$ cat src/rtl/uart_rx.sv
// 8N1 serial receiver, MSB-first, 16x oversampled with 3-sample majority vote.
// Partner of uart_tx; delivers each byte as a one-clock valid pulse plus framing flag.
module uart_rx #(
    parameter int OVERSAMPLE = 16,
    parameter int DATA_BITS  = 8
) (
    input  logic                 clk,
    input  logic                 rst,
    input  logic                 baud_tick,
    input  logic                 rx,
    output logic [DATA_BITS-1:0] data_out,
    output logic                 data_valid,
    output logic                 frame_err,
    output logic                 busy
);

    localparam int TW = $clog2(OVERSAMPLE);
    localparam int BW = $clog2(DATA_BITS + 1);
    localparam logic [TW-1:0] MID_LO = TW'(OVERSAMPLE / 2 - 1);
    localparam logic [TW-1:0] MID    = TW'(OVERSAMPLE / 2);
    localparam logic [TW-1:0] MID_HI = TW'(OVERSAMPLE / 2 + 1);
    localparam logic [TW-1:0] LAST   = TW'(OVERSAMPLE - 1);
    localparam logic [BW-1:0] BLAST  = BW'(DATA_BITS - 1);

    typedef enum logic [1:0] {IDLE, START, DATA, STOP} state_t;

    state_t               state_q, state_d;
    logic [TW-1:0]        tick_q, tick_d;
    logic [BW-1:0]        bit_q, bit_d;
    logic [DATA_BITS-1:0] shift_q, shift_d;
    logic [DATA_BITS-1:0] dout_q, dout_d;
    logic [1:0]           smp_q, smp_d;
    logic                 ferr_q, ferr_d;
    logic                 valid_q, valid_d;
    logic                 meta_q, rxs_q, prev_q;
    logic                 vote, at_vote;

    always_ff @(posedge clk) begin
        if (rst) begin
            state_q <= IDLE;
            tick_q  <= '0;
            bit_q   <= '0;
            shift_q <= '0;
            dout_q  <= '0;
            smp_q   <= '0;
            ferr_q  <= 1'b0;
            valid_q <= 1'b0;
            meta_q  <= 1'b1;
            rxs_q   <= 1'b1;
            prev_q  <= 1'b1;
        end else begin
            meta_q  <= rx;
            rxs_q   <= meta_q;
            if (baud_tick) prev_q <= rxs_q;
            state_q <= state_d;
            tick_q  <= tick_d;
            bit_q   <= bit_d;
            shift_q <= shift_d;
            dout_q  <= dout_d;
            smp_q   <= smp_d;
            ferr_q  <= ferr_d;
            valid_q <= valid_d;
        end
    end

    // The third sample is the live synchronized line on the vote tick.
    assign vote    = (smp_q[0] & smp_q[1]) | (smp_q[0] & rxs_q) | (smp_q[1] & rxs_q);
    assign at_vote = (tick_q == MID_HI);

    always_comb begin
        state_d = state_q;
        tick_d  = tick_q;
        bit_d   = bit_q;
        shift_d = shift_q;
        dout_d  = dout_q;
        smp_d   = smp_q;
        ferr_d  = ferr_q;
        valid_d = 1'b0;
        if (baud_tick) begin
            if (state_q != IDLE) begin
                tick_d = tick_q + 1'b1;
                if (tick_q == MID_LO) smp_d[0] = rxs_q;
                if (tick_q == MID)    smp_d[1] = rxs_q;
            end
            unique case (state_q)
                IDLE: begin
                    if (prev_q && !rxs_q) begin
                        state_d = START;
                        tick_d  = '0;
                    end
                end
                START: begin
                    if (at_vote && vote) begin
                        state_d = IDLE;
                        tick_d  = '0;
                    end else if (tick_q == LAST) begin
                        state_d = DATA;
                        tick_d  = '0;
                        bit_d   = '0;
                    end
                end
                DATA: begin
                    if (at_vote) shift_d = {shift_q[DATA_BITS-2:0], vote};
                    if (tick_q == LAST) begin
                        tick_d = '0;
                        if (bit_q == BLAST) state_d = STOP;
                        else                bit_d   = bit_q + 1'b1;
                    end
                end
                STOP: begin
                    // Leave half a bit early so a back-to-back start edge is seen.
                    if (at_vote) begin
                        dout_d  = shift_q;
                        ferr_d  = ~vote;
                        valid_d = 1'b1;
                        state_d = IDLE;
                        tick_d  = '0;
                    end
                end
                default: state_d = IDLE;
            endcase
        end
    end

    assign data_out   = dout_q;
    assign data_valid = valid_q;
    assign frame_err  = ferr_q;
    assign busy       = (state_q != IDLE);

endmodule
$ cat config.mk
export PLATFORM = ihp-sg13g2
export DESIGN_NAME = uart_rx
export DESIGN_NICKNAME = d
export VERILOG_FILES = /design/src/rtl/uart_rx.sv
export SDC_FILE = /design/constraint.sdc
export NUM_CORES = 1
export LEC_CHECK = 0
export BUFFER_PORTS_ARGS = -buffer_cell sg13g2_buf_2
export CAP_MARGIN = 20
export CORE_MARGIN = 25
export CORE_UTILIZATION = 30
export DETAILED_ROUTE_END_ITERATION = 8
export HOLD_SLACK_MARGIN = 0.1
export SYNTH_ARGS = -nofsm -noshare
export SYNTH_HDL_FRONTEND = slang
export SYNTH_SLANG_ARGS = --single-unit
$ cat constraint.sdc
create_clock -name clk -period 1.3 [get_ports clk]
set_input_delay 0.13 -clock clk [delete_from_list [all_inputs] [get_ports clk]]
set_output_delay 0.13 -clock clk [all_outputs]
set_load 0.005 [all_outputs]
$ cat ihp-sg13g2_excerpts/config.mk
# Excerpt of ihp-sg13g2/config.mk
# A value set with ?= is a default, which the design's own settings replace.
export DONT_USE_CELLS += \
sg13g2_lgcp_1 \
sg13g2_sighold \
sg13g2_slgcp_1 \
sg13g2_dfrbp_2
export MIN_ROUTING_LAYER    ?= Metal2
export MAX_ROUTING_LAYER    ?= Metal5
$ cat ihp-sg13g2_excerpts/tech.lef
# Excerpt of ihp-sg13g2/lef/sg13g2_tech.lef
LAYER Metal1
  TYPE ROUTING ;
  DIRECTION HORIZONTAL ;
  PITCH 0.42 ;
  WIDTH 0.16 ;
END Metal1
LAYER Metal2
  TYPE ROUTING ;
  DIRECTION VERTICAL ;
  PITCH 0.48 ;
  WIDTH 0.20 ;
END Metal2
LAYER Metal3
  TYPE ROUTING ;
  DIRECTION HORIZONTAL ;
  PITCH 0.42 ;
  WIDTH 0.20 ;
END Metal3
LAYER Metal4
  TYPE ROUTING ;
  DIRECTION VERTICAL ;
  PITCH 0.48 ;
  WIDTH 0.20 ;
END Metal4
LAYER Metal5
  TYPE ROUTING ;
  DIRECTION HORIZONTAL ;
  PITCH 0.42 ;
  WIDTH 0.20 ;
END Metal5
# Excerpt of ihp-sg13g2/lef/sg13g2_stdcell.lef
SITE CoreSite
  CLASS CORE ;
  SIZE 0.48 BY 3.78 ;
END CoreSite
$ cat ihp-sg13g2_excerpts/setRC.tcl
# Excerpt of ihp-sg13g2/setRC.tcl
# Resistance in kohm and capacitance in pF, per um of wire. Final timing uses extracted values instead.
set_layer_rc -layer Metal2 -resistance 2.53519E-03 -capacitance 1.69121E-04
set_layer_rc -layer Metal3 -resistance 1.54329E-03 -capacitance 1.82832E-04
set_layer_rc -layer Metal4 -resistance 6.31424E-04 -capacitance 1.66454E-04
set_layer_rc -layer Metal5 -resistance 6.84051E-04 -capacitance 8.57431E-05
set_wire_rc -signal -resistance 2.07259E-03 -capacitance 1.73072E-04
set_wire_rc -clock -resistance 2.48603E-03 -capacitance 1.44812E-04
$ cat ihp-sg13g2_excerpts/cells.lib
/* An excerpt, not the whole library; the values are those that the flow read. It holds, for a
   selection of cell families, the type with the most instances after synthesis of the first run.
   Some cells of the worst setup path after layout of the first run are included. Delay tables are
   given for some arcs of that path, cut to the rows and columns near its slews and loads. Other
   cells, attributes and tables are omitted. */
/* ihp-sg13g2/lib/sg13g2_stdcell_typ_1p20V_25C.lib */
library (sg13g2_stdcell_typ_1p20V_25C) {
  delay_model : table_lookup;
  capacitive_load_unit (1,pf);
  leakage_power_unit : "1pW";
  time_unit : "1ns";
  voltage_unit : "1V";
  nom_temperature : 25;
  nom_voltage : 1.2;
  operating_conditions (sg13g2_stdcell_typ_1p20V_25C) {
    process : 1;
    temperature : 25;
    voltage : 1.2;
  }
  lu_table_template (TIMING_DELAY_7x7ds1) {
    variable_1 : input_net_transition;
    variable_2 : total_output_net_capacitance;
  }
  cell (sg13g2_a21oi_1) {
    area : 9.072;
    cell_leakage_power : 114.477;
    pin (Y) {
      direction : "output";
      function : "!((A1*A2)+B1)";
      timing () {
        related_pin : "A1";
        timing_sense : negative_unate;
        timing_type : combinational;
        cell_rise (TIMING_DELAY_7x7ds1) {
          index_1 ("0.0186, 0.0966");
          index_2 ("0.001, 0.0234");
          values ( \
            "0.0469102, 0.178703", \
            "0.0726478, 0.211162" \
          );
        }
      }
    }
    pin (A1) {
      direction : "input";
      capacitance : 0.00301392;
      rise_capacitance : 0.00298592;
      fall_capacitance : 0.00304192;
    }
    pin (A2) {
      direction : "input";
      capacitance : 0.00304949;
      rise_capacitance : 0.00309582;
      fall_capacitance : 0.00300316;
    }
    pin (B1) {
      direction : "input";
      capacitance : 0.00287829;
      rise_capacitance : 0.0029488;
      fall_capacitance : 0.00280779;
    }
  }
  cell (sg13g2_dfrbpq_1) {
    area : 48.9888;
    cell_leakage_power : 510.516;
    pin (Q) {
      direction : "output";
      function : "IQ";
      timing () {
        related_pin : "CLK";
        timing_sense : non_unate;
        timing_type : rising_edge;
        cell_fall (TIMING_DELAY_7x7ds1) {
          index_1 ("0.0186, 0.0966, 0.174");
          index_2 ("0.001, 0.0234, 0.039");
          values ( \
            "0.154285, 0.209118, 0.243731", \
            "0.191894, 0.246853, 0.281603", \
            "0.217177, 0.272107, 0.306819" \
          );
        }
      }
    }
    pin (CLK) {
      direction : "input";
      capacitance : 0.00276968;
      rise_capacitance : 0.00296935;
      fall_capacitance : 0.00253673;
    }
    pin (D) {
      direction : "input";
      capacitance : 0.00141962;
      rise_capacitance : 0.00140953;
      fall_capacitance : 0.00142972;
    }
    pin (RESET_B) {
      direction : "input";
      capacitance : 0.00508666;
      rise_capacitance : 0.00509659;
      fall_capacitance : 0.00507838;
    }
    ff (IQ,IQN) {
      clear : "RESET_B'";
      clocked_on : "CLK";
      next_state : "D";
    }
  }
  cell (sg13g2_nand2_1) {
    area : 7.2576;
    cell_leakage_power : 81.2456;
    pin (Y) {
      direction : "output";
      function : "!(A*B)";
      timing () {
        related_pin : "B";
        timing_sense : negative_unate;
        timing_type : combinational;
        cell_fall (TIMING_DELAY_7x7ds1) {
          index_1 ("0.0966, 0.174");
          index_2 ("0.001, 0.0234, 0.039");
          values ( \
            "0.0596944, 0.16506, 0.229528", \
            "0.0739712, 0.196359, 0.264002" \
          );
        }
      }
    }
    pin (A) {
      direction : "input";
      capacitance : 0.00288593;
      rise_capacitance : 0.00292764;
      fall_capacitance : 0.00284422;
    }
    pin (B) {
      direction : "input";
      capacitance : 0.00297812;
      rise_capacitance : 0.00309603;
      fall_capacitance : 0.0028602;
    }
  }
  cell (sg13g2_nor3_2) {
    area : 16.3296;
    pin (Y) {
      direction : "output";
      function : "!(A+B+C)";
      timing () {
        related_pin : "C";
        timing_sense : negative_unate;
        timing_type : combinational;
        cell_rise (TIMING_DELAY_7x7ds1) {
          index_1 ("0.0966, 0.174, 0.3294");
          index_2 ("0.001, 0.0468");
          values ( \
            "0.0695274, 0.282839", \
            "0.0837911, 0.313448", \
            "0.103388, 0.372808" \
          );
        }
      }
    }
    pin (A) {
      direction : "input";
      capacitance : 0.00575969;
      rise_capacitance : 0.00569391;
      fall_capacitance : 0.00582547;
    }
    pin (B) {
      direction : "input";
      capacitance : 0.0057518;
      rise_capacitance : 0.00575015;
      fall_capacitance : 0.00575344;
    }
    pin (C) {
      direction : "input";
      capacitance : 0.00557185;
      rise_capacitance : 0.00574315;
      fall_capacitance : 0.00540054;
    }
  }
  cell (sg13g2_o21ai_1) {
    area : 9.072;
    cell_leakage_power : 126.64;
    pin (Y) {
      direction : "output";
      function : "!((A1+A2)*B1)";
    }
    pin (A1) {
      direction : "input";
      capacitance : 0.00337155;
      rise_capacitance : 0.00346418;
      fall_capacitance : 0.00327892;
    }
    pin (A2) {
      direction : "input";
      capacitance : 0.0033406;
      rise_capacitance : 0.00352754;
      fall_capacitance : 0.00315366;
    }
    pin (B1) {
      direction : "input";
      capacitance : 0.00320963;
      rise_capacitance : 0.00329962;
      fall_capacitance : 0.00311964;
    }
  }
  cell (sg13g2_or2_1) {
    area : 9.072;
    pin (X) {
      direction : "output";
      function : "(A+B)";
      timing () {
        related_pin : "A";
        timing_sense : positive_unate;
        timing_type : combinational;
        cell_fall (TIMING_DELAY_7x7ds1) {
          index_1 ("0.0966, 0.174, 0.3294");
          index_2 ("0.001, 0.0234, 0.039, 0.0648");
          values ( \
            "0.122088, 0.187558, 0.223618, 0.281505", \
            "0.142595, 0.209748, 0.246085, 0.304107", \
            "0.172335, 0.242905, 0.279786, 0.338107" \
          );
        }
      }
    }
    pin (A) {
      direction : "input";
      capacitance : 0.00246875;
      rise_capacitance : 0.0024593;
      fall_capacitance : 0.00247819;
    }
    pin (B) {
      direction : "input";
      capacitance : 0.00229712;
      rise_capacitance : 0.00234896;
      fall_capacitance : 0.00224527;
    }
  }
}
# Yosys cells after proc, flatten, opt, wreduce, memory -nomap -nowiden
# Cells that the tools add are included.
op_classes:
  n_addsub: 2
  eq_ne: 16
  n_mux: 19
  bitwise: 8
  reduce_logical: 13
op_table:
  columns: ["operator", "count"]
  rows:
  - ["$mux 4", 9]
  - ["$pmux 4 s4", 1]
  - ["$ne 2x2->1 const B", 7]
  - ["$eq 4x4->1 const B", 3]
  - ["$mux 2", 6]
  - ["$reduce_and 3->1", 4]
  - ["$reduce_and 6->1", 2]
  - ["$add 4x1->4 const B", 2]
  - ["$eq 4x3->1 const B", 2]
  - ["$pmux 2 s4", 1]
  - ["$pmux 4 s2", 1]
  - ["$eq 2x2->1 const B", 2]
  - ["$reduce_bool 2->1", 2]
  - ["$and 1x1->1", 3]
  - ["$ne 3x3->1 const B", 1]
  - ["$not 1->1", 3]
  - ["$reduce_or 3->1", 1]
  - ["$eq 2x1->1 const B", 1]
  - ["$logic_and 1x1->1", 2]
  - ["$logic_not 2->1", 1]
  - ["$or 1x1->1", 2]
  - ["$logic_not 1->1", 1]
  - ["$mux 1", 1]
totals:
  reg_bits: 33
  output_inout_bits: 11
  wordCells: 70

# Longest topological paths before layout
# Gate-level depths: netlist of the first run.
logic_depth:
  ltp_word: 6
  depth_mapped: 6

# Worst setup path before layout of the first run
# No wires, ideal clock.
synth_path:
  path_type: "register to register"
  start: "reg state_q[0]"
  end: "reg smp_q[0]"
  setup_ns: 0.117
  arrival_time_ns: 0.867
  required_time_ns: 1.183
  setup_slack_ns: 0.316
  stages_incl_launch_ff: 6
  period_less_slack_ns: 0.984
  cell_sequence: "dfrbpq_1 -> buf_16 -> o21ai_1 -> or3_1 -> mux2_1 -> and2_1"
synth_between:
  elab_chain_len: 2
synth_rtl:
  columns: ["item", "line_no", "text"]
  rows:
  - ["start, declared", "27", "state_t state_q, state_d;"]
  - ["start signal, assigned", "55", "state_q <= state_d;"]
  - ["$reduce_bool 2->1", "80", "if (state_q != IDLE) begin"]
  - ["$reduce_and 3->1 (no source line)", null, null]
  - ["end signal, assigned", "60", "smp_q <= smp_d;"]
  - ["end, declared", "32", "logic [1:0] smp_q, smp_d;"]
# No other way between the ends.
# A chain may end at the register's enable or synchronous reset.

# Final worst setup path of the first run
layout_path:
  start: "reg tick_q[1]"
  end: "reg shift_q[5]"
layout_between:
  elab_chain_len: 2
layout_rtl:
  columns: ["item", "line_no", "text"]
  rows:
  - ["start, declared", "28", "logic [TW-1:0] tick_q, tick_d;"]
  - ["start signal, assigned", "56", "tick_q <= tick_d;"]
  - ["$eq 4x4->1", "68", "assign at_vote = (tick_q == MID_HI);"]
  - ["$reduce_and 3->1 (no source line)", null, null]
  - ["end signal, assigned", "58", "shift_q <= shift_d;"]
  - ["end, declared", "30", "logic [DATA_BITS-1:0] shift_q, shift_d;"]
# No other way between the ends.

# Cells and area after synthesis of the first run, for the excerpt's cell types
synth_cells_by_type:
  columns: ["lib_cell", "count", "area_um2"]
  rows:
  - ["dfrbpq_1", 33, 1616.6]
  - ["nand2_1", 33, 239.5]
  - ["a21oi_1", 23, 208.7]
  - ["o21ai_1", 11, 99.8]
  - ["or2_1", 4, 36.3]
  - ["nor3_2", 2, 32.7]
  - ["types not in the excerpt (24)", 78, 843.7]
  - ["all cells", 184, 3077.2]

# Slew, load and delay along the final worst setup path of the first run
# With extracted wires. A load is pins plus wire; the timer also models wire resistance, so a delay can differ from the table's value at that load.
layout_launch:
  path_type: "register to register"
  launch_clk_at_ns: 0.2207
layout_arcs:
  columns: ["lib_cell", "arc", "edge_in_out", "input_wire_delay_ns", "in_slew_ns", "fanout", "output_load_pF", "cell_delay_ns"]
  rows:
  - ["dfrbpq_1", "CLK -> Q", "rise -> fall", 0.0000, 0.0420, 8, 0.0332, 0.2417]
  - ["or2_1", "A -> X", "fall -> fall", 0.0006, 0.1070, 7, 0.0337, 0.2140]
  - ["nor3_2", "C -> Y", "fall -> rise", 0.0004, 0.1156, 8, 0.0328, 0.2238]
  - ["buf_1", "A -> X", "rise -> rise", 0.0005, 0.2402, 8, 0.0269, 0.1939]
  - ["nand2_1", "B -> Y", "rise -> fall", 0.0003, 0.1167, 1, 0.0053, 0.0846]
  - ["a21oi_1", "A1 -> Y", "fall -> rise", 0.0001, 0.0512, 1, 0.0028, 0.0686]
layout_path_end:
  arrival_time_ns: 1.2492
  required_time_ns: 1.3926
  setup_slack_ns: 0.1434

==> results by group, run 1 <==
Floorplan
  – Die width: 151 um
  – Effective utilization at floorplan: 31.1%
  – Area of the die: 0.0229 mm2
  – I/O pin count: 15
  – Floorplan core area: 0.00991 mm2
  – # rows: 26
  – N_taps: 0
  – Height of the die: 151 um

Placement
  – Global placer's final weighted congestion: 0.454
  – Port Buffer Count: 14
  – Post-detailed-placement cell area: 0.00335 mm2
  – Post-Place Cells: 230
  – Post-detailed-placement half-perimeter wirelength: 3620 um
  – Place WS: 131 ps

GRT
  – First-pass GRT wire length: 8360 um
  – Grt Metal2 use: 8.03%
  – Most used routing layer in global routing: Metal2
  – GRT Util Overall: 3.13%
  – Number of global-route vias before repair: 1391
  – GR Metal3 Demand/Resource: 4.86%
  – Antenna violations before repair: 0
  – Largest net degree at the start of global routing: 9
  – Global-route Metal4 utilization: 0%
  – GRT Residual Overflow: 0

Timing
  – Total negative setup slack: 0 ps
  – Setup violations, final: 0
  – Number of max-fanout violations in the final report: 0
  – Highest Clock Rate: 865 MHz
  – Setup repair after global routing missed its margin: false
  – Shortest period the worst path allows: 1160 ps
  – Final Slew Violations: 0
  – Worst-margin pin slew: 251 ps
  – Worst Setup Slack, final: 143 ps
  – Remaining max-slew budget at the tightest pin: 90.0%
  – Worst clock skew: 3.81 ps
  – Final Hold Vio Count: 0
  – Final critical-path share of the clock period: 89.0%

Pwr
  – Switching portion of total power: 16.4%
  – Power share of the combinational group: 4.9%
  – Worst IR drop on VDD: 0.00468 V
  – NetSw: 0.330 mW
  – Power Dens Cells: 567 mW/mm2
  – Leakage power figure: 407 nW
  – Total power: 2.01 mW
  – Register share of total power: 68.8%
  – Internal power component: 1.68 mW
  – Clock power share: 26.2%

Yosys
  – Synthesized cell area: 0.00308 mm2
  – Flip-flop and latch count after synthesis: 33
  – Netlist cell types: 30
  – Number of standard cells after synthesis: 184
  – Synthesized area per cell: 16.7 um2
  – Warning count from the yosys run: 1
  – Register area share after synthesis: 52.5%

Drt
  – Number of remaining DRC errors: 0
  – Count of antenna-violating nets left after detailed routing: 0
  – Starting DRT DRC Count: 99
  – Vias per Instance: 5.28
  – First-pass iteration count of the detailed router: 4
  – Final WL: 4870 um
  – Wirelength per Cell: 19.6 um
  – Via count: 1310

Cells and area
  – Antenna diode count: 0
  – Number of nets in the final layout: 247
  – Commonest cells after routing, fill and taps aside: 33 x nand2_1, 33 x dfrbpq_1, 33 x tiehi
  – Area growth from synthesis to final layout: 15.4%
  – Share of post-route cells with drive strength above 1: 12.1%
  – Post-route design area: 0.00355 mm2
  – Non-filler instance count after layout: 248

Clock network
  – CTS H-tree lvls: 3
  – Sink Count: 33
  – Deepest clock path buffer count: 2
  – TritonCTS Buffers: 9
  – Clock-pin slew of the registers on the worst-case setup and hold paths: 40 ps
  – TritonCTS clock tree: done
  – Clock root buffer: buf_4
  – Worst skew pair latency: 220 ps

Critical path
  – Family of cells with the greatest summed delay on the critical path: simple AND/OR/NAND/NOR gates
  – Element type at the critical path end: flop
  – Largest fanout on the critical path: 8
  – Crit path cell chain: or2_1 > nor3_2 > buf_1 > nand2_1 > a21oi_1
  – Data required time of the critical path: 1390 ps
  – Buffers plus inverters on the worst setup path: 1
  – CP peak stage delay: 240 ps
  – Critical path startpoint category: flop
  – Max stage delay cell, worst path: dfrbpq_1
  – WS Path Type: reg -> reg
  – Arrival time at the worst endpoint: 1250 ps

Run status
  – Outcome: finished clean

Min path
  – Type of the worst min-delay path: in -> reg

Flow run
  – Max-capacitance violation count: 0
## path summary, 6_finish.rpt
check / from / endpoint / slack [ps] / cells past startpoint
worst max register to register: tick_q[1] / shift_q[5] / 140 / 5
worst max-delay path: tick_q[1] / shift_q[5] / 140 / 5
worst min-delay path: baud_tick / prev_q / 150 / 3
worst min register to register: meta_q / rxs_q / 290 / 1
## worst min-delay path: stages
cell	delay (ps)
buf_2	90
nand2_1	40
nand3_1	70
## area by class of cell
type | count | area [um2]
clock inverters | 7 | 38.1
tie cells | 33 | 240
flip-flops and latches | 33 | 1620
multi-input cells | 133 | 1260
repair buffers | 25 | 227
clock buffers | 9 | 131
fillers | 653 | 6360
inverters | 8 | 43.5
## synth_stat cells
cell type	number	area, um2
a21o_1	2	25.4
a21oi_1	23	209
a221oi_1	6	87.1
and2_1	5	45.4
buf_1	4	29.0
buf_16	1	45.4
buf_2	1	9.07
buf_8	3	70.8
dfrbpq_1	33	1620
inv_1	8	43.5
mux2_1	3	54.4
nand2_1	33	240
nand2_2	1	10.9
nand2b_1	8	72.6
nand3_1	5	45.4
nand3b_1	2	25.4
nand4_1	2	21.8
nor2_1	11	79.8
nor2b_1	3	27.2
nor3_1	3	27.2
nor3_2	2	32.7
nor4_1	2	21.8
o21ai_1	11	99.8
or2_1	4	36.3
or2_2	1	10.9
or3_1	2	25.4
or3_2	2	29.0
or4_1	1	14.5
tiehi	1	7.26
xor2_1	1	14.5
## cell families (layout without fill, tap and decap cells)
group | Yosys count | after routing | synth area share (%)
flip-flops | 33 | 33 | 52.5
other | 1 | 33 | 0.236
multiplexers | 3 | 3 | 1.77
AO/OA/AOI/OAI | 42 | 42 | 13.7
AND/OR/NAND/NOR | 87 | 87 | 24.9
buffers and inverters | 17 | 49 | 6.43
XOR/XNOR | 1 | 1 | 0.472
## power groups by stage
| stage | sequential, mW | combinational (mW) | clock (mW) |
|---|---|---|---|
| final | 1.39 | 0.0995 | 0.528 |
| after global routing | 1.39 | 0.115 | 0.602 |
| after CTS | 1.39 | 0.0991 | 0.553 |
| after detailed placement | 1.40 | 0.0953 | 0 |
| after global placement | 1.40 | 0.0943 | 0 |
| after floorplan | 1.40 | 0.0926 | 0 |
## registers in the layout, summed over array words and instances (netlist names)
name        flops
state_q         2
rxs_q           1
shift_q         8
frame_err       1
tick_q          4
meta_q          1
data_valid      1
bit_q           4
smp_q           2
data_out        8
prev_q          1
## through the flow
step                util (%)  hold slack [ps]
CTS                     35.8              138
floorplan                  -              235
finish                  35.8              150
global route            35.8              148
global placement        33.8              270
detailed placement      33.8              271
## routing by layer
metal	vias up	wire [um]
Metal5	-	0
Metal4	0	69
Metal3	10	2110
Metal2	556	2690
Metal1	744	-
## timing repair
action | 4_1_cts | 5_1_grt
hold endpoints to repair | 2 | 0
setup buffers | 0 | 0
hold buffers | 2 | 0
resized for setup | 0 | 0
endpoints found under the setup margin | 0 | 4
(Power assumes the default switching activity.)
==> run 2: changes to the inputs <==
Settings changed: CORE_ASPECT_RATIO set to 0.8, GPL_TIMING_DRIVEN set to 0.
==> results by group, run 2 (synthesis results as in run 1) <==
Timing
  – Final critical-path share of the clock period: 93.5%
  – Highest Clock Rate: 822 MHz
  – Worst-margin pin slew: 278 ps
  – Setup repair after global routing missed its margin: false
  – Setup violations, final: 0
  – Final Slew Violations: 0
  – Worst clock skew: 5.33 ps
  – Final Hold Vio Count: 0
  – Shortest period the worst path allows: 1220 ps
  – Number of max-fanout violations in the final report: 0
  – Remaining max-slew budget at the tightest pin: 88.9%

Floorplan
  – Area of the die: 0.0229 mm2
  – N_taps: 0
  – Floorplan core area: 0.00977 mm2
  – I/O pin count: 15
  – # rows: 23
  – Effective utilization at floorplan: 31.5%
  – Die width: 163 um
  – Height of the die: 141 um

Placement
  – Post-detailed-placement half-perimeter wirelength: 3940 um
  – Port Buffer Count: 13
  – Post-detailed-placement cell area: 0.00349 mm2
  – Global placer's final weighted congestion: 0.474

Flow run
  – Max-capacitance violation count: 0

Cells and area
  – Commonest cells after routing, fill and taps aside: 33 x nand2_1, 33 x dfrbpq_1, 33 x tiehi
  – Area growth from synthesis to final layout: 22.5%
  – Antenna diode count: 0
  – Post-route design area: 0.00377 mm2
  – Number of nets in the final layout: 262
  – Post-route core utilization: 38.6%
  – Share of post-route cells with drive strength above 1: 15.2%

Clock network
  – Deepest clock path buffer count: 2
  – TritonCTS clock tree: done
  – Worst skew pair latency: 230 ps
  – Clock-pin slew of the registers on the worst-case setup and hold paths: 40 ps
  – Clock root buffer: buf_4
  – Sink Count: 33
  – CTS H-tree lvls: 3
  – TritonCTS Buffers: 9

Run status
  – Outcome: finished clean

Pwr
  – NetSw: 0.344 mW
  – Power Dens Cells: 544 mW/mm2
  – Switching portion of total power: 16.8%
  – Internal power component: 1.71 mW
  – Leakage power figure: 385 nW
  – Clock power share: 26.0%
  – Worst IR drop on VDD: 0.00512 V
  – Register share of total power: 67.4%
  – Power share of the combinational group: 6.6%

Critical path
  – Element type at the critical path end: flop
  – Arrival time at the worst endpoint: 1290 ps
  – Largest fanout on the critical path: 8
  – Critical path startpoint category: flop
  – WS Path Type: reg -> reg
  – Data required time of the critical path: 1370 ps

GRT
  – GRT Residual Overflow: 0
  – First-pass GRT wire length: 8500 um
  – Largest net degree at the start of global routing: 9
  – GRT Util Overall: 3.40%
  – Number of global-route vias before repair: 1395
  – Antenna violations before repair: 0

Drt
  – Number of remaining DRC errors: 0
  – Starting DRT DRC Count: 69
  – Via count: 1434
  – First-pass iteration count of the detailed router: 4
  – Vias per Instance: 5.45
  – Wirelength per Cell: 20.4 um
  – Final WL: 5380 um
  – Count of antenna-violating nets left after detailed routing: 0

Min path
  – Type of the worst min-delay path: in -> reg
==> run 2: cell count changes in the layout (fill, tap and decap cells not counted) <==
cell / previous run / this run
nor3_2: 2 / 3
buf_16: 0 / 1
buf_8: 0 / 3
nor3_1: 3 / 2
buf_4: 9 / 10
buf_1: 8 / 14
buf_2: 15 / 19
==> run 2: stage by stage <==
step	setup TNS, ps	power, mW	hold WS [ps]	setup WS [ps]	cells
global route	0	2.13	166	3.15	263
CTS	0	2.06	101	3.56	258
global placement	0	1.52	275	199	229
finish	0	2.05	162	84.1	263
detailed placement	-851	1.52	278	-139	237
floorplan	0	1.49	235	316	216
==> run 2: worst paths after layout <==
check	startpoint	to	slack, ps	cells past startpoint
min reg2reg	meta_q	rxs_q	290	1
max	state_q[0]	tick_q[1]	80	6
min	baud_tick	prev_q	160	3
max reg2reg	state_q[0]	tick_q[1]	80	6
==> run 2: worst max-delay path, stage by stage, from the launching register on <==
cell	delay (ps)
dfrbpq_1	210
buf_16	90
buf_2	110
or2_2	170
o21ai_1	210
nor3_2	100
a221oi_1	170
==> run 2: timing repair <==
item,CTS,global route
resized for setup,2,6
setup endpoints to repair,15,19
hold endpoints to repair,1,1
hold buffers,1,1
pin swaps,3,3
setup buffers,4,4
==> run 2: layout make-up <==
cell class | count | area (um2)
Buffer | 9 | 154
Clock buffer | 9 | 131
Clock inverter | 7 | 38.1
Fill cell | 646 | 6000
Inverter | 8 | 43.5
Multi-Input combinational cell | 133 | 1260
Sequential cell | 33 | 1620
Tie cell | 33 | 240
Timing Repair Buffer | 31 | 283
==> run 2: power by group through the flow <==
stage | clock (mW) | combinational (mW) | sequential (mW)
after floorplan | 0 | 0.0926 | 1.40
after global placement | 0 | 0.117 | 1.40
after detailed placement | 0 | 0.122 | 1.40
after CTS | 0.553 | 0.126 | 1.38
after global routing | 0.600 | 0.151 | 1.38
final | 0.533 | 0.136 | 1.38
==> run 2: metal layers <==
layer   vias to the layer above  track usage [%]  wire length (um)
Metal1                      777                -                 -
Metal2                      641             8.13              2850
Metal3                       16             5.71              2470
Metal4                        0                0                60
Metal5                        -                0                 0
==> run 3: changes to the inputs <==
Settings changed: ABC_AREA set to 1, CTS_BUF_LIST set to sg13g2_buf_16.
==> results by group, run 3 <==
Timing
  – Worst hold slack: 137 ps
  – Worst clock skew: 1.98 ps
  – Final Hold Vio Count: 0
  – Shortest period the worst path allows: 1180 ps
  – Highest Clock Rate: 850 MHz
  – Total negative setup slack: 0 ps
  – Number of max-fanout violations in the final report: 0
  – Worst-margin pin slew: 194 ps
  – Final Slew Violations: 0
  – Setup repair after global routing missed its margin: false
  – Worst Setup Slack, final: 123 ps
  – Final critical-path share of the clock period: 90.5%
  – Remaining max-slew budget at the tightest pin: 92.3%
  – Setup violations, final: 0

GRT
  – First-pass GRT wire length: 8040 um
  – Number of global-route vias before repair: 1409
  – Largest net degree at the start of global routing: 9
  – GRT Residual Overflow: 0
  – GRT Util Overall: 3.28%
  – Antenna violations before repair: 0

Yosys
  – Most used flip-flop cell after synthesis: dfrbpq_1
  – Register area share after synthesis: 56.1%
  – Leading cell types by total area after synthesis: dfrbpq_1 56%, a21oi_1 9.1%, o21ai_1 8.2%
  – Largest family of logic cells by synthesized area: compound AO/OA/AOI/OAI gates
  – Compound-Gate Fraction of Synth Area: 17.8%
  – Simple-gate area share of the yosys netlist: 17.0%
  – Warning count from the yosys run: 1
  – Commonest cells in the synthesized netlist: 33 x dfrbpq_1, 29 x a21oi_1, 26 x o21ai_1
  – Largest area contributor in the netlist: dfrbpq_1
  – Synthesized cell area: 0.00288 mm2
  – Xor and xnor fraction of the mapped netlist area: 1.01%
  – Flip-flop and latch count after synthesis: 33
  – Netlist cell types: 23
  – Number of standard cells after synthesis: 180
  – Portion of netlist area occupied by mux cells: 0%
  – Most repeated cell in the gate-level netlist after synthesis: dfrbpq_1
  – Synthesized area per cell: 16.0 um2
  – Portion of synthesized cell area occupied by the leading cell type: 56.1%

Critical path
  – RR Startpoint: tick_q[0]
  – WS Path Type: reg -> reg
  – Crit path cell chain: inv_2 > nor2_2 > nand2_2 > nor3_2 > buf_8 > buf_1 > o21ai_1 > a21oi_1
  – Element type at the critical path end: flop
  – Arrival time at the worst endpoint: 1210 ps
  – Capture instance of the worst register-to-register path: shift_q[2]
  – Max stage delay cell, worst path: dfrbpq_1
  – Number of cells on the worst reg-to-reg path: 8
  – Largest fanout on the critical path: 8
  – Setup slack on the worst flop-to-flop path: 120 ps
  – CP peak stage delay: 230 ps
  – Setup crit start: tick_q[0]
  – Critical path startpoint category: flop
  – Data required time of the critical path: 1330 ps

Clock network
  – TritonCTS Buffers: 9
  – Worst skew pair latency: 160 ps
  – Clock-pin slew of the registers on the worst-case setup and hold paths: 20 ps
  – Clock root buffer: buf_16
  – Sink Count: 33
  – Hold buffers post-CTS: 0
  – CTS H-tree lvls: 3
  – TritonCTS clock tree: done
  – Deepest clock path buffer count: 2

Drt
  – Count of antenna-violating nets left after detailed routing: 0
  – Final WL: 4850 um
  – Via count: 1299
  – Starting DRT DRC Count: 58
  – First-pass iteration count of the detailed router: 4
  – Vias per Instance: 5.18
  – Number of remaining DRC errors: 0
  – Wirelength per Cell: 19.3 um

Cells and area
  – Non-filler instance count after layout: 251
  – Antenna diode count: 0
  – Number of nets in the final layout: 250
  – FILL cells: 572
  – Share of post-route cells with drive strength above 1: 15.9%
  – Commonest cells after routing, fill and taps aside: 33 x dfrbpq_1, 33 x tiehi, 30 x inv_1
  – Area growth from synthesis to final layout: 30.5%

Placement
  – Post-Place Cells: 233
  – Post-detailed-placement half-perimeter wirelength: 3730 um
  – Place WS: -76.6 ps
  – Global placer's final weighted congestion: 0.446
  – Port Buffer Count: 14

Flow run
  – Max-capacitance violation count: 0

Floorplan
  – Floorplan core area: 0.00906 mm2
  – Height of the die: 138 um
  – Effective utilization at floorplan: 31.8%
  – I/O pin count: 15
  – Die width: 160 um
  – # rows: 22
  – Area of the die: 0.0220 mm2
  – N_taps: 0

Min path
  – Hold_sp: rx
  – Type of the worst min-delay path: in -> reg
  – Cell depth of the worst min-delay path: 2
  – Sink of the worst hold path: meta_q

Pwr
  – Power Dens Cells: 798 mW/mm2
  – Total power: 3.00 mW
  – Leakage power figure: 349 nW
  – Worst IR drop on VDD: 0.00893 V

Run status
  – Outcome: finished clean
==> run 3: changes by cell type in the layout (fill, tap and decap cells not counted), moves of 5 or more <==
cell	previous run	this run
buf_1	14	9
a21oi_1	23	29
o21ai_1	11	26
buf_4	10	1
nand2_1	33	18
buf_16	1	9
a221oi_1	6	0
nand2b_1	8	2
inv_1	15	30
==> run 3: how the worst max path moves through the flow <==
stage	endpoint	slack, ps	cells past startpoint
finish	shift_q[2]	120	8
global route	data_out[1]	10	8
CTS	shift_q[1]	9	8
detailed placement	data_out[3]	-80	8
global placement	data_valid	140	6
floorplan	data_valid	350	6
==> run 3: through the flow <==
stage / utilization, % / instance area [um2]
2_1_floorplan: - / 3110
3_3_place_gp: 35.8 / 3240
3_5_place_dp: 36.3 / 3290
4_1_cts: 41.3 / 3740
5_1_grt: 41.5 / 3760
6_report: 41.5 / 3760
==> run 3: what timing repair did <==
item	CTS	global route
resized for setup	1	2
setup buffers	0	2
endpoints found under the setup margin	8	14
cloned	0	0
pin swaps	0	1
==> run 3: worst max-delay path, delay by kind of cell (launching register included) <==
kind	cells	cell delay, ps
simple gates	3	330
buf+inv	3	330
flops	1	230
compound gates	2	160
==> run 3: kinds of logic (layout without fill, tap and decap cells) <==
family / Yosys count / in the layout
other: 1 / 33
AOI/OAI and AO/OA: 56 / 56
buffers and inverters: 32 / 71
and+or+nand+nor: 56 / 56
xor gates and xnor gates: 2 / 2
DFF: 33 / 33
==> run 3: cell type report <==
cell class	count	area (um2)	area share [%]
Sequential cell	33	1620	43.0
Clock buffer	9	408	10.9
Inverter	28	165	4.39
Tie cell	33	240	6.37
Buffer	4	61.7	1.64
Multi-Input combinational cell	114	1030	27.4
Clock inverter	7	38.1	1.01
Timing Repair Buffer	23	201	5.35
==> run 3: power breakdown <==
part           internal [mW]  total (mW)  switching [mW]
logic                 0.0632       0.188           0.125
clock network           1.02        1.39           0.374
registers               1.40        1.42          0.0186
total                   2.48        3.00           0.517
==> run 3: metal layers <==
metal	vias up	track usage, %	wire (um)
Metal5	-	0	0
Metal4	0	0	50
Metal3	14	6.12	2340
Metal2	559	7.05	2460
Metal1	726	-	-
